[config.mk]
export PLATFORM = asap7
export DESIGN_NAME = srt_div_sequencer
export DESIGN_NICKNAME = d
export VERILOG_FILES = /design/src/rtl/srt_div_sequencer.sv
export SDC_FILE = /design/constraint.sdc
export NUM_CORES = 1
export LEC_CHECK = 0
export BUFFER_PORTS_ARGS = -buffer_cell BUFx2_ASAP7_75t_R
export CAP_MARGIN = 10
export CORE_MARGIN = 1
export CORE_UTILIZATION = 23
export CORNER = BC
export DETAILED_ROUTE_END_ITERATION = 16
export MAX_ROUTING_LAYER = M5
export PLACE_DENSITY = 0.42
export SLEW_MARGIN = 20
export SYNTH_ARGS = -nofsm -noshare
export SYNTH_HDL_FRONTEND = slang
export SYNTH_SLANG_ARGS = --single-unit
[constraint.sdc]
# times in ps, capacitances in fF
create_clock -name clk -period 600 [get_ports clk]
set_clock_uncertainty 10 [all_clocks]
set_input_delay 90 -clock clk [delete_from_list [all_inputs] [get_ports clk]]
set_output_delay 90 -clock clk [all_outputs]
set_load 2 [all_outputs]
[src/rtl/srt_div_sequencer.sv]
// ---------------------------------------------------------------------------
// srt_div_sequencer
//
// Control and handshake wrapper for the FP32 radix-4 SRT divider datapath.
// It accepts one operand pair on a valid/ready handshake and screens it for
// IEEE-754 special cases. Those are answered directly with a canned result.
// Ordinary pairs are handed to the datapath: one load strobe, then exactly
// ITERATIONS radix-4 steps, then one settle cycle. After that the
// post-processed quotient is captured and held until the consumer takes it.
//
// Ports:
//   clk, rst                 clock (rising edge), async active-high reset
//   in_valid / in_ready      operand handshake; ready only while idle
//   dividend, divisor        FP32 operands
//   dp_dividend, dp_divisor  registered operands presented to the datapath
//   dp_load                  one-cycle datapath initialisation strobe
//   dp_iter_en               datapath performs one radix-4 step this cycle
//   dp_quotient              post-processed quotient from the datapath
//   out_valid / out_ready    result handshake
//   quotient                 registered result
//   div_by_zero, invalid     result flags, qualified by out_valid
//   busy                     sequencer is not idle
// ---------------------------------------------------------------------------
module srt_div_sequencer #(
  parameter int ITERATIONS = 13,
  parameter int CNT_W      = 4
) (
  input  logic        clk,
  input  logic        rst,
  input  logic        in_valid,
  output logic        in_ready,
  input  logic [31:0] dividend,
  input  logic [31:0] divisor,
  output logic [31:0] dp_dividend,
  output logic [31:0] dp_divisor,
  output logic        dp_load,
  output logic        dp_iter_en,
  input  logic [31:0] dp_quotient,
  output logic        out_valid,
  input  logic        out_ready,
  output logic [31:0] quotient,
  output logic        div_by_zero,
  output logic        invalid,
  output logic        busy
);

  typedef enum logic [2:0] {
    IDLE,
    LOAD,
    ITER,
    POST,
    DONE
  } state_t;

  localparam logic [CNT_W-1:0] LAST_CNT = CNT_W'(ITERATIONS - 1);
  localparam logic [CNT_W-1:0] CNT_ONE  = CNT_W'(1);

  state_t            state_q;
  logic [CNT_W-1:0]  cnt_q;
  logic [31:0]       dp_dividend_q;
  logic [31:0]       dp_divisor_q;
  logic              dp_load_q;
  logic              dp_iter_en_q;
  logic [31:0]       quotient_q;
  logic              out_valid_q;
  logic              div_by_zero_q;
  logic              invalid_q;

  // Operand field decode for classification
  logic       a_exp_max, b_exp_max, a_exp_zero, b_exp_zero;
  logic       a_man_zero, b_man_zero;
  logic       a_nan, b_nan, a_inf, b_inf, a_zero, b_zero;
  logic       sign_x;

  assign a_exp_max  = (dividend[30:23] == 8'hFF);
  assign b_exp_max  = (divisor[30:23]  == 8'hFF);
  assign a_exp_zero = (dividend[30:23] == 8'h00);
  assign b_exp_zero = (divisor[30:23]  == 8'h00);
  assign a_man_zero = (dividend[22:0]  == 23'h0);
  assign b_man_zero = (divisor[22:0]   == 23'h0);
  assign a_nan      = a_exp_max  & ~a_man_zero;
  assign b_nan      = b_exp_max  & ~b_man_zero;
  assign a_inf      = a_exp_max  &  a_man_zero;
  assign b_inf      = b_exp_max  &  b_man_zero;
  // Subnormals are deliberately not zero: the normalizer handles them
  assign a_zero     = a_exp_zero &  a_man_zero;
  assign b_zero     = b_exp_zero &  b_man_zero;
  assign sign_x     = dividend[31] ^ divisor[31];

  logic        special_d;
  logic [31:0] spec_quotient_d;
  logic        spec_dbz_d;
  logic        spec_inv_d;

  // Special-case screening in priority order. Each branch relies on the
  // earlier ones having removed NaNs, 0/0 and inf/inf, so e.g. "aInf" in the
  // third branch implies a finite divisor (which includes inf/0).
  always_comb begin
    special_d       = 1'b1;
    spec_quotient_d = 32'h0;
    spec_dbz_d      = 1'b0;
    spec_inv_d      = 1'b0;
    if (a_nan || b_nan || (a_zero && b_zero) || (a_inf && b_inf)) begin
      spec_quotient_d = 32'h7FC0_0000;
      spec_inv_d      = 1'b1;
    end else if (!a_inf && !a_zero && b_zero) begin
      spec_quotient_d = {sign_x, 8'hFF, 23'h0};
      spec_dbz_d      = 1'b1;
    end else if (a_inf) begin
      spec_quotient_d = {sign_x, 8'hFF, 23'h0};
    end else if (a_zero || b_inf) begin
      spec_quotient_d = {sign_x, 31'h0};
    end else begin
      special_d       = 1'b0;
    end
  end

  // Sequencer FSM with all datapath strobes and result fields registered.
  // The counter holds at ITERATIONS-1 on the way out of ITER so it can
  // never wrap, and is re-zeroed in LOAD for the next divide.
  always_ff @(posedge clk or posedge rst) begin
    if (rst) begin
      state_q       <= IDLE;
      cnt_q         <= '0;
      dp_dividend_q <= 32'h0;
      dp_divisor_q  <= 32'h0;
      dp_load_q     <= 1'b0;
      dp_iter_en_q  <= 1'b0;
      quotient_q    <= 32'h0;
      out_valid_q   <= 1'b0;
      div_by_zero_q <= 1'b0;
      invalid_q     <= 1'b0;
    end else begin
      case (state_q)
        IDLE: begin
          if (in_valid) begin
            dp_dividend_q <= dividend;
            dp_divisor_q  <= divisor;
            if (special_d) begin
              quotient_q    <= spec_quotient_d;
              div_by_zero_q <= spec_dbz_d;
              invalid_q     <= spec_inv_d;
              out_valid_q   <= 1'b1;
              state_q       <= DONE;
            end else begin
              dp_load_q     <= 1'b1;
              state_q       <= LOAD;
            end
          end
        end
        LOAD: begin
          dp_load_q    <= 1'b0;
          cnt_q        <= '0;
          dp_iter_en_q <= 1'b1;
          state_q      <= ITER;
        end
        ITER: begin
          if (cnt_q == LAST_CNT) begin
            dp_iter_en_q <= 1'b0;
            state_q      <= POST;
          end else begin
            cnt_q        <= cnt_q + CNT_ONE;
          end
        end
        POST: begin
          quotient_q    <= dp_quotient;
          div_by_zero_q <= 1'b0;
          invalid_q     <= 1'b0;
          out_valid_q   <= 1'b1;
          state_q       <= DONE;
        end
        DONE: begin
          if (out_ready) begin
            out_valid_q <= 1'b0;
            state_q     <= IDLE;
          end
        end
        default: begin
          state_q <= IDLE;
        end
      endcase
    end
  end

  assign in_ready    = (state_q == IDLE);
  assign busy        = (state_q != IDLE);
  assign dp_dividend = dp_dividend_q;
  assign dp_divisor  = dp_divisor_q;
  assign dp_load     = dp_load_q;
  assign dp_iter_en  = dp_iter_en_q;
  assign quotient    = quotient_q;
  assign out_valid   = out_valid_q;
  assign div_by_zero = div_by_zero_q;
  assign invalid     = invalid_q;

endmodule

==> results.cfg, run 1 <==
[timing]
worst-slew-pin-transition_ps = 215.6
period_share_pct = 53.86
fin_setup_tns_ps = 0
hold_viol = 0
timing.final.max_slew_violations = 0
rsz0062_at_grt = no
max_freq_mhz = 3095
setup_viol = 0
min_period_ps = 323.1
slew_headroom_pct = 32.62
holdWs_ps = 29.39

[final_layout]
area_growth_syn_to_layout_pct = 30.52
finalNonFillerCells = 957
num_antenna_cells = 0
final_common_cell = BUFx2
layout_common_cells = BUFx2, INVx1, DFFASRHQNx1, TIEHIx1, OA21x2
drive_gt1_share_pct = 48.85
nets = 919

[critical_path]
required_ps = 626
max_stage_delay_ps = 47
cp_num_buf_inv = 1
critical_path_arrival_ps = 349
cp_max_fo = 23
cp_slowest_cell = AND4x1
critical_path.top_delay_family = simple AND/OR/NAND/NOR gates
path_class = input port to flop
start_kind = input port
crit_chain = BUFx2 -> OR4x1 -> OR5x1 -> NOR3x1 -> OR2x2 -> AND4x1 -> OA21x2 -> AO22x2
critPathCaptureType = flop

[global_route]
grt_max_degree = 78
grt_pass1_wl_mm = 3.142
grt_pass1_vias = 5410
overflow = 0
grt_util_all_layers_pct = 8.128

[cts]
cts_hold_buf = 0
clk_latency_ps = 51
clkSlewWorstSetupHoldPaths_ps = 23
cts_setup_buffers = 0
htree_levels = 3
numCtsBuffers = 9
cts.sinks = 108
cts_resized = 0
clockBufferDepth = 2
clock-root-buffer = BUFx4
cts_tree = built

[synth]
synth_area_per_cell_um2 = 0.1456
synthFlopType = DFFASRHQNx1
ys_ff_latch = 108
yosysSeqAreaShare_pct = 53.76
synth.distinct_cells = 31
syn-cell-area_um2 = 76.15
post-synth-top-area-fraction_pct = 53.76
synth.area.top_cells = DFFASRHQNx1, OA21x2, OR2x2
syn_inst = 523
synthArstFlopShare_pct = 100.0
yosys.area.top_type = DFFASRHQNx1
yosysWarnings = 1

[detailed_routing]
detail_route.vias_per_cell = 6.053
wl_per_cell_um = 2.186
drt_iter0_drc = 121
drt-total-wl_mm = 2.092
drc = 0
first_pass_iters = 4
ant_nets = 0
vias = 5793

[placed_design]
numPortBuffers = 202
place_inst = 942
finalWeightedCongestion = 0.5795
hpwl_mm = 1.547

[floorplan]
die_area_um2 = 407.8
initial_utilization_pct = 23.20
coreArea_um2 = 328.2
core.rowCount = 67
die_w_um = 20.20
ios = 203
die_h_um = 20.20

[min_path]
hold_path.class = flop to flop

[power_and_ir_drop]
irDropWorstVdd_mv = 2.184
total_power_uw = 1401
powerDensity_nw_per_um2 = 14090
leakagePower_uw = 0.04742

[flow_run]
cap_viol_max_count = 0

[status]
status = complete, no violations
flip-flops by register name, indices dropped and copies added (netlist names):
register / count
div_by_zero: 1
quotient: 32
state_q: 3
dp_dividend: 32
dp_iter_en: 1
cnt_q: 4
out_valid: 1
dp_load: 1
invalid: 1
dp_divisor: 32
final timing paths:
kind / start / end / slack (ps) / cells past startpoint
setup / recovery: dividend[22] / quotient[21] / 277 / 8
hold reg to reg: invalid / invalid / 29 / 1
hold / removal: invalid / invalid / 29 / 1
max in group asynchronous: rst / quotient[27] / 411 / 3
setup reg to reg: state_q[2] / quotient[21] / 287 / 4
min in group asynchronous: rst / dp_divisor[29] / 56 / 2
Yosys cell counts, drive strengths merged, types with 7 or more instances:
cell type	instances
BUF	26
OA21	76
INV	120
AO21	7
OA211	10
AOI21	12
NAND2	8
OR4	14
AO22	23
OR3	8
OR2	67
AND3	7
DFFASRHQN	108
where the power goes:
part,switching [µW],total [µW],internal (µW)
logic,357,718,361
registers,53.5,526,472
clock network,91.3,156,65.2
total,502,1400,899
layout make-up:
type / count / area [µm²]
Clock inverter: 3 / 0.2333
Tap cell: 134 / 3.907
Multi-Input combinational cell: 268 / 27.86
Inverter: 120 / 5.263
Fill cell: 1635 / 228.8
Clock buffer: 12 / 1.502
Tie cell: 108 / 4.724
Sequential cell: 108 / 40.94
Timing Repair Buffer: 204 / 14.96
kinds of logic (layout without fill, tap and decap cells):
group	Yosys count	count (layout)	share of synthesized area, %
flip-flops	108	108	53.76
AND/OR/NAND/NOR	128	128	15.55
XOR/XNOR	2	2	0.4212
other	1	108	0.05744
AO/OA/AOI/OAI	138	138	20.54
buffers and inverters	146	339	9.669
per-stage QoR:
step                util [%]  instance area, µm²  setup WS, ps
floorplan                  -               80.83         298.8
global placement       29.75               97.66         228.4
detailed placement     29.75               97.66         226.4
CTS                    30.28               99.39         281.9
global route           30.28               99.39         273.0
finish                 30.28               99.39         276.9
routing by layer:
| layer | wire length, µm | track usage (%) | share of wire (%) |
|---|---|---|---|
| M2 | 884 | 14.61 | 42 |
| M3 | 911 | 11.23 | 44 |
| M4 | 172 | 2.323 | 8.2 |
| M5 | 124 | 2.683 | 5.9 |
| M6 | 0 | - | 0 |
| M7 | 0 | - | 0 |
(Power assumes the default switching activity.)
==> run 2: changes to the inputs <==
==> constraint.sdc (replaced) <==
# times in ps, capacitances in fF
create_clock -name clk -period 315 [get_ports clk]
set_clock_uncertainty 10 [all_clocks]
set_input_delay 47.25 -clock clk [delete_from_list [all_inputs] [get_ports clk]]
set_output_delay 47.25 -clock clk [all_outputs]
set_load 2 [all_outputs]
==> results.cfg, run 2 (same netlist as run 1, synthesis figures left out) <==
[critical_path]
path_class = input port to flop
start_kind = input port
critical_path_arrival_ps = 274
required_ps = 343
critPathCaptureType = flop
cp_max_fo = 23

[detailed_routing]
wl_per_cell_um = 2.110
drt_iter0_drc = 116
first_pass_iters = 4
vias = 5854
detail_route.vias_per_cell = 5.913
drc = 0
ant_nets = 0
drt-total-wl_mm = 2.089

[power_and_ir_drop]
irDropWorstVdd_mv = 4.005
leakagePower_uw = 0.04924
powerDensity_nw_per_um2 = 26200

[final_layout]
drive_gt1_share_pct = 50.82
area_growth_syn_to_layout_pct = 33.72
layout_common_cells = BUFx2, INVx1, DFFASRHQNx1, TIEHIx1, OA21x2
final_common_cell = BUFx2
nets = 951
num_antenna_cells = 0

[placed_design]
dp_slack_ps = 18.84
numPortBuffers = 202
finalWeightedCongestion = 0.5979
hpwl_mm = 1.588

[timing]
rsz0062_at_grt = no
worst-slew-pin-transition_ps = 159.3
hold_viol = 0
fin_setup_tns_ps = 0
setup_viol = 0
min_period_ps = 246.1
timing.final.max_slew_violations = 0
period_share_pct = 78.12
max_freq_mhz = 4064
slew_headroom_pct = 50.22
fin_ws_ps = 68.93

[cts]
cts.sinks = 108
clock-root-buffer = BUFx4
cts_setup_buffers = 0
clk_latency_ps = 53
numCtsBuffers = 9
clkSlewWorstSetupHoldPaths_ps = 24
clockBufferDepth = 2
htree_levels = 3
cts_tree = built

[floorplan]
die_h_um = 20.20
coreArea_um2 = 328.2
ios = 203
die_w_um = 20.20
core.rowCount = 67
initial_utilization_pct = 23.20
die_area_um2 = 407.8

[global_route]
grt_util_all_layers_pct = 8.034
grt_max_degree = 68
grt_pass1_wl_mm = 3.097
overflow = 0
grt_pass1_vias = 5523

[flow_run]
cap_viol_max_count = 0

[status]
status = complete, no violations

[min_path]
hold_path.class = input port to flop
[run 2: worst paths after layout]
check                                   to  depth (start not counted)            start  slack, ps
min in group asynchronous     quotient[18]                          4              rst          9
setup / recovery              quotient[19]                          8     dividend[22]         69
hold / removal                quotient[25]                          4  dp_quotient[25]          7
max in group asynchronous  dp_dividend[25]                          4              rst        230
hold reg to reg                    invalid                          1          invalid         29
setup reg to reg             dp_divisor[3]                          4       state_q[1]         78
[run 2: layer usage]
metal	track usage [%]	vias up	routed length (µm)
M5	2.504	0	110
M3	11.49	310	934
M7	-	-	0
M1	-	2231	-
M6	-	0	0
M4	2.160	125	173
M2	14.24	3188	871
[run 2: through the flow]
step	utilization [%]	hold WS (ps)	area [µm²]	cells	power, µW
2_1_floorplan	-	27.53	80.83	630	2004
3_3_place_gp	29.97	28.87	98.36	950	2405
3_5_place_dp	29.97	29.00	98.36	950	2403
4_1_cts	31.00	2.358	101.8	989	2703
5_1_grt	31.02	3.169	101.8	990	2783
6_report	31.02	7.410	101.8	990	2668
[run 2: critical path, cell delays in order]
cell and delay, ps:
BUFx2 12, OR4x1 27, OR5x1 41, NOR3x1 27, OR2x2 23, AND4x1 25
OA21x2 38, AO22x2 22
[run 2: area by class of cell]
class	instances	area (µm²)
Fill cell	1639	226.4
Sequential cell	108	40.94
Multi-Input combinational cell	268	27.86
Timing Repair Buffer	236	17.41
Inverter	120	5.263
Tie cell	108	4.724
Tap cell	134	3.907
Clock buffer	10	1.152
Clock inverter	6	0.5686
[run 2: power by group]
part / total, µW / internal [µW] / switching (µW)
logic: 1370 / 687 / 685
registers: 1000 / 900 / 102
clock network: 294 / 105 / 189
[run 2: timing repair]
item | 4_1_cts | 5_1_grt
hold buffers | 23 | 1
endpoints found under the hold margin | 23 | 7
gates resized for setup | 0 | 0
==> run 3: changes to the inputs <==
==> constraint.sdc (replaced) <==
# times in ps, capacitances in fF
create_clock -name clk -period 252 [get_ports clk]
set_clock_uncertainty 10 [all_clocks]
set_input_delay 37.8 -clock clk [delete_from_list [all_inputs] [get_ports clk]]
set_output_delay 37.8 -clock clk [all_outputs]
set_load 2 [all_outputs]
==> results.cfg, run 3 (same netlist as run 1, synthesis figures left out) <==
[status]
status = complete, no violations

[timing]
rsz0062_at_grt = no
min_period_ps = 237.0
slew_headroom_pct = 61.36
worst-slew-pin-transition_ps = 123.6
period_share_pct = 94.07
hold_viol = 0
setup_viol = 0
max_freq_mhz = 4219
timing.final.max_slew_violations = 0

[critical_path]
cp_max_fo = 14
rr_worst_depth = 5
r2r-start = state_q[0]
rrSetupSlack_ps = 34
start_kind = input port
path_class = input port to flop
worstSetupEndpoint = quotient[19]
r2r-end = quotient[31]
required_ps = 287
critPathCaptureType = flop
critical_path_arrival_ps = 272
crit_start = divisor[2]

[cts]
cts_tree = built
clockBufferDepth = 2
clk_latency_ps = 51
numCtsBuffers = 9
clock-root-buffer = BUFx4
cts_setup_buffers = 0
cts.sinks = 108
htree_levels = 3
clkSlewWorstSetupHoldPaths_ps = 22

[final_layout]
finalNonFillerCells = 1102
layout_common_cells = BUFx2, INVx1, DFFASRHQNx1, TIEHIx1, OA21x2
num_antenna_cells = 0
drive_gt1_share_pct = 56.51
nets = 1063
final_common_cell = BUFx2
area_growth_syn_to_layout_pct = 45.68
stdcell_area_um2 = 110.9

[detailed_routing]
ant_nets = 0
drt_iter0_drc = 77
detail_route.vias_per_cell = 5.802
drc = 0
wl_per_cell_um = 1.965
vias = 6394
drt-total-wl_mm = 2.165
first_pass_iters = 4

[floorplan]
die_area_um2 = 407.8
core.rowCount = 67
die_h_um = 20.20
initial_utilization_pct = 23.20
die_w_um = 20.20
coreArea_um2 = 328.2
ios = 203

[global_route]
grt_util_all_layers_pct = 8.454
grt_max_degree = 46
grt_pass1_vias = 6176
grt_pass1_wl_mm = 3.315
overflow = 0

[power_and_ir_drop]
leakagePower_uw = 0.05648
p_int_uw = 2200
powerDensity_nw_per_um2 = 30830
netSwitchingFraction_pct = 35.68
total_power_uw = 3420
pwr-share-clk_pct = 11.0
irDropWorstVdd_mv = 5.159
switching_power_uw = 1220
combPwrFrac_pct = 52.7
seqPwrFrac_pct = 36.4

[placed_design]
place_area_um2 = 101.3
numPortBuffers = 202
hpwl_mm = 1.652
place_inst = 978
finalWeightedCongestion = 0.5865

[min_path]
hold_path.class = input port to async pin

[flow_run]
cap_viol_max_count = 0
==> run 3: cell count changes in the layout (fill, tap and decap cells not counted) <==
cell    change
BUFx3      +20
INVx5       -3
BUFx8       +2
INVx4       -3
BUFx6f      +8
INVx3       +3
BUFx2      +85
==> run 3: worst min path at each step <==
stage / from / to / slack [ps] / depth (start not counted)
floorplan: invalid / invalid / 28 / 1
global placement: invalid / invalid / 29 / 1
detailed placement: invalid / invalid / 29 / 1
CTS: divisor[6] / dp_divisor[6] / 0.008 / 3
global route: divisor[30] / dp_divisor[30] / 0.3 / 3
finish: rst / quotient[5] / 4 / 4
==> run 3: stage by stage <==
step	setup TNS, ps	hold WS, ps	utilization (%)	worst slack (ps)
final	0	3.620	33.80	14.95
after global routing	0	0.2662	33.80	14.27
after CTS	0	0.008452	33.76	21.47
after detailed placement	-738.9	28.53	30.85	-22.16
after global placement	-706.1	29.15	30.85	-20.94
after floorplan	0	27.53	-	3.043
==> run 3: layout make-up <==
type / count / area [µm²]
clock buffers: 13 / 1.575
clock inverters: 3 / 0.2187
fillers: 1677 / 217.3
inverters: 120 / 5.263
multi-input cells: 268 / 27.86
flip-flops and latches: 108 / 40.94
well taps: 134 / 3.907
tie cells: 108 / 4.724
repair buffers: 348 / 26.45
==> run 3: routing by layer <==
metal,up-vias,routed length (µm),GRT usage [%]
M7,-,0,-
M6,0,0,-
M5,0,107,2.444
M4,122,150,1.931
M3,300,985,12.40
M2,3517,921,15.09
M1,2455,-,-
==> run 3: power groups by stage <==
stage / combinational [µW] / sequential, µW / clock [µW]
3_3_place_gp: 1790 / 1270 / 0
4_1_cts: 1830 / 1250 / 387
2_1_floorplan: 1250 / 1260 / 0
5_1_grt: 1900 / 1260 / 404
6_report: 1800 / 1240 / 375
3_5_place_dp: 1790 / 1260 / 0
==> run 3: what timing repair did <==
action	4_1_cts	5_1_grt
endpoints found under the setup margin	0	0
hold buffers	106	2
gates resized for setup	0	0
hold endpoints to repair	116	2
==> run 3: worst max-delay path: stages <==
cell and delay, ps:
BUFx2 11, BUFx2 14, OR4x1 29, OR5x1 41
OR3x1 26, OR4x1 29, AND4x1 17, OA21x2 22
BUFx6f 17, AO22x2 22
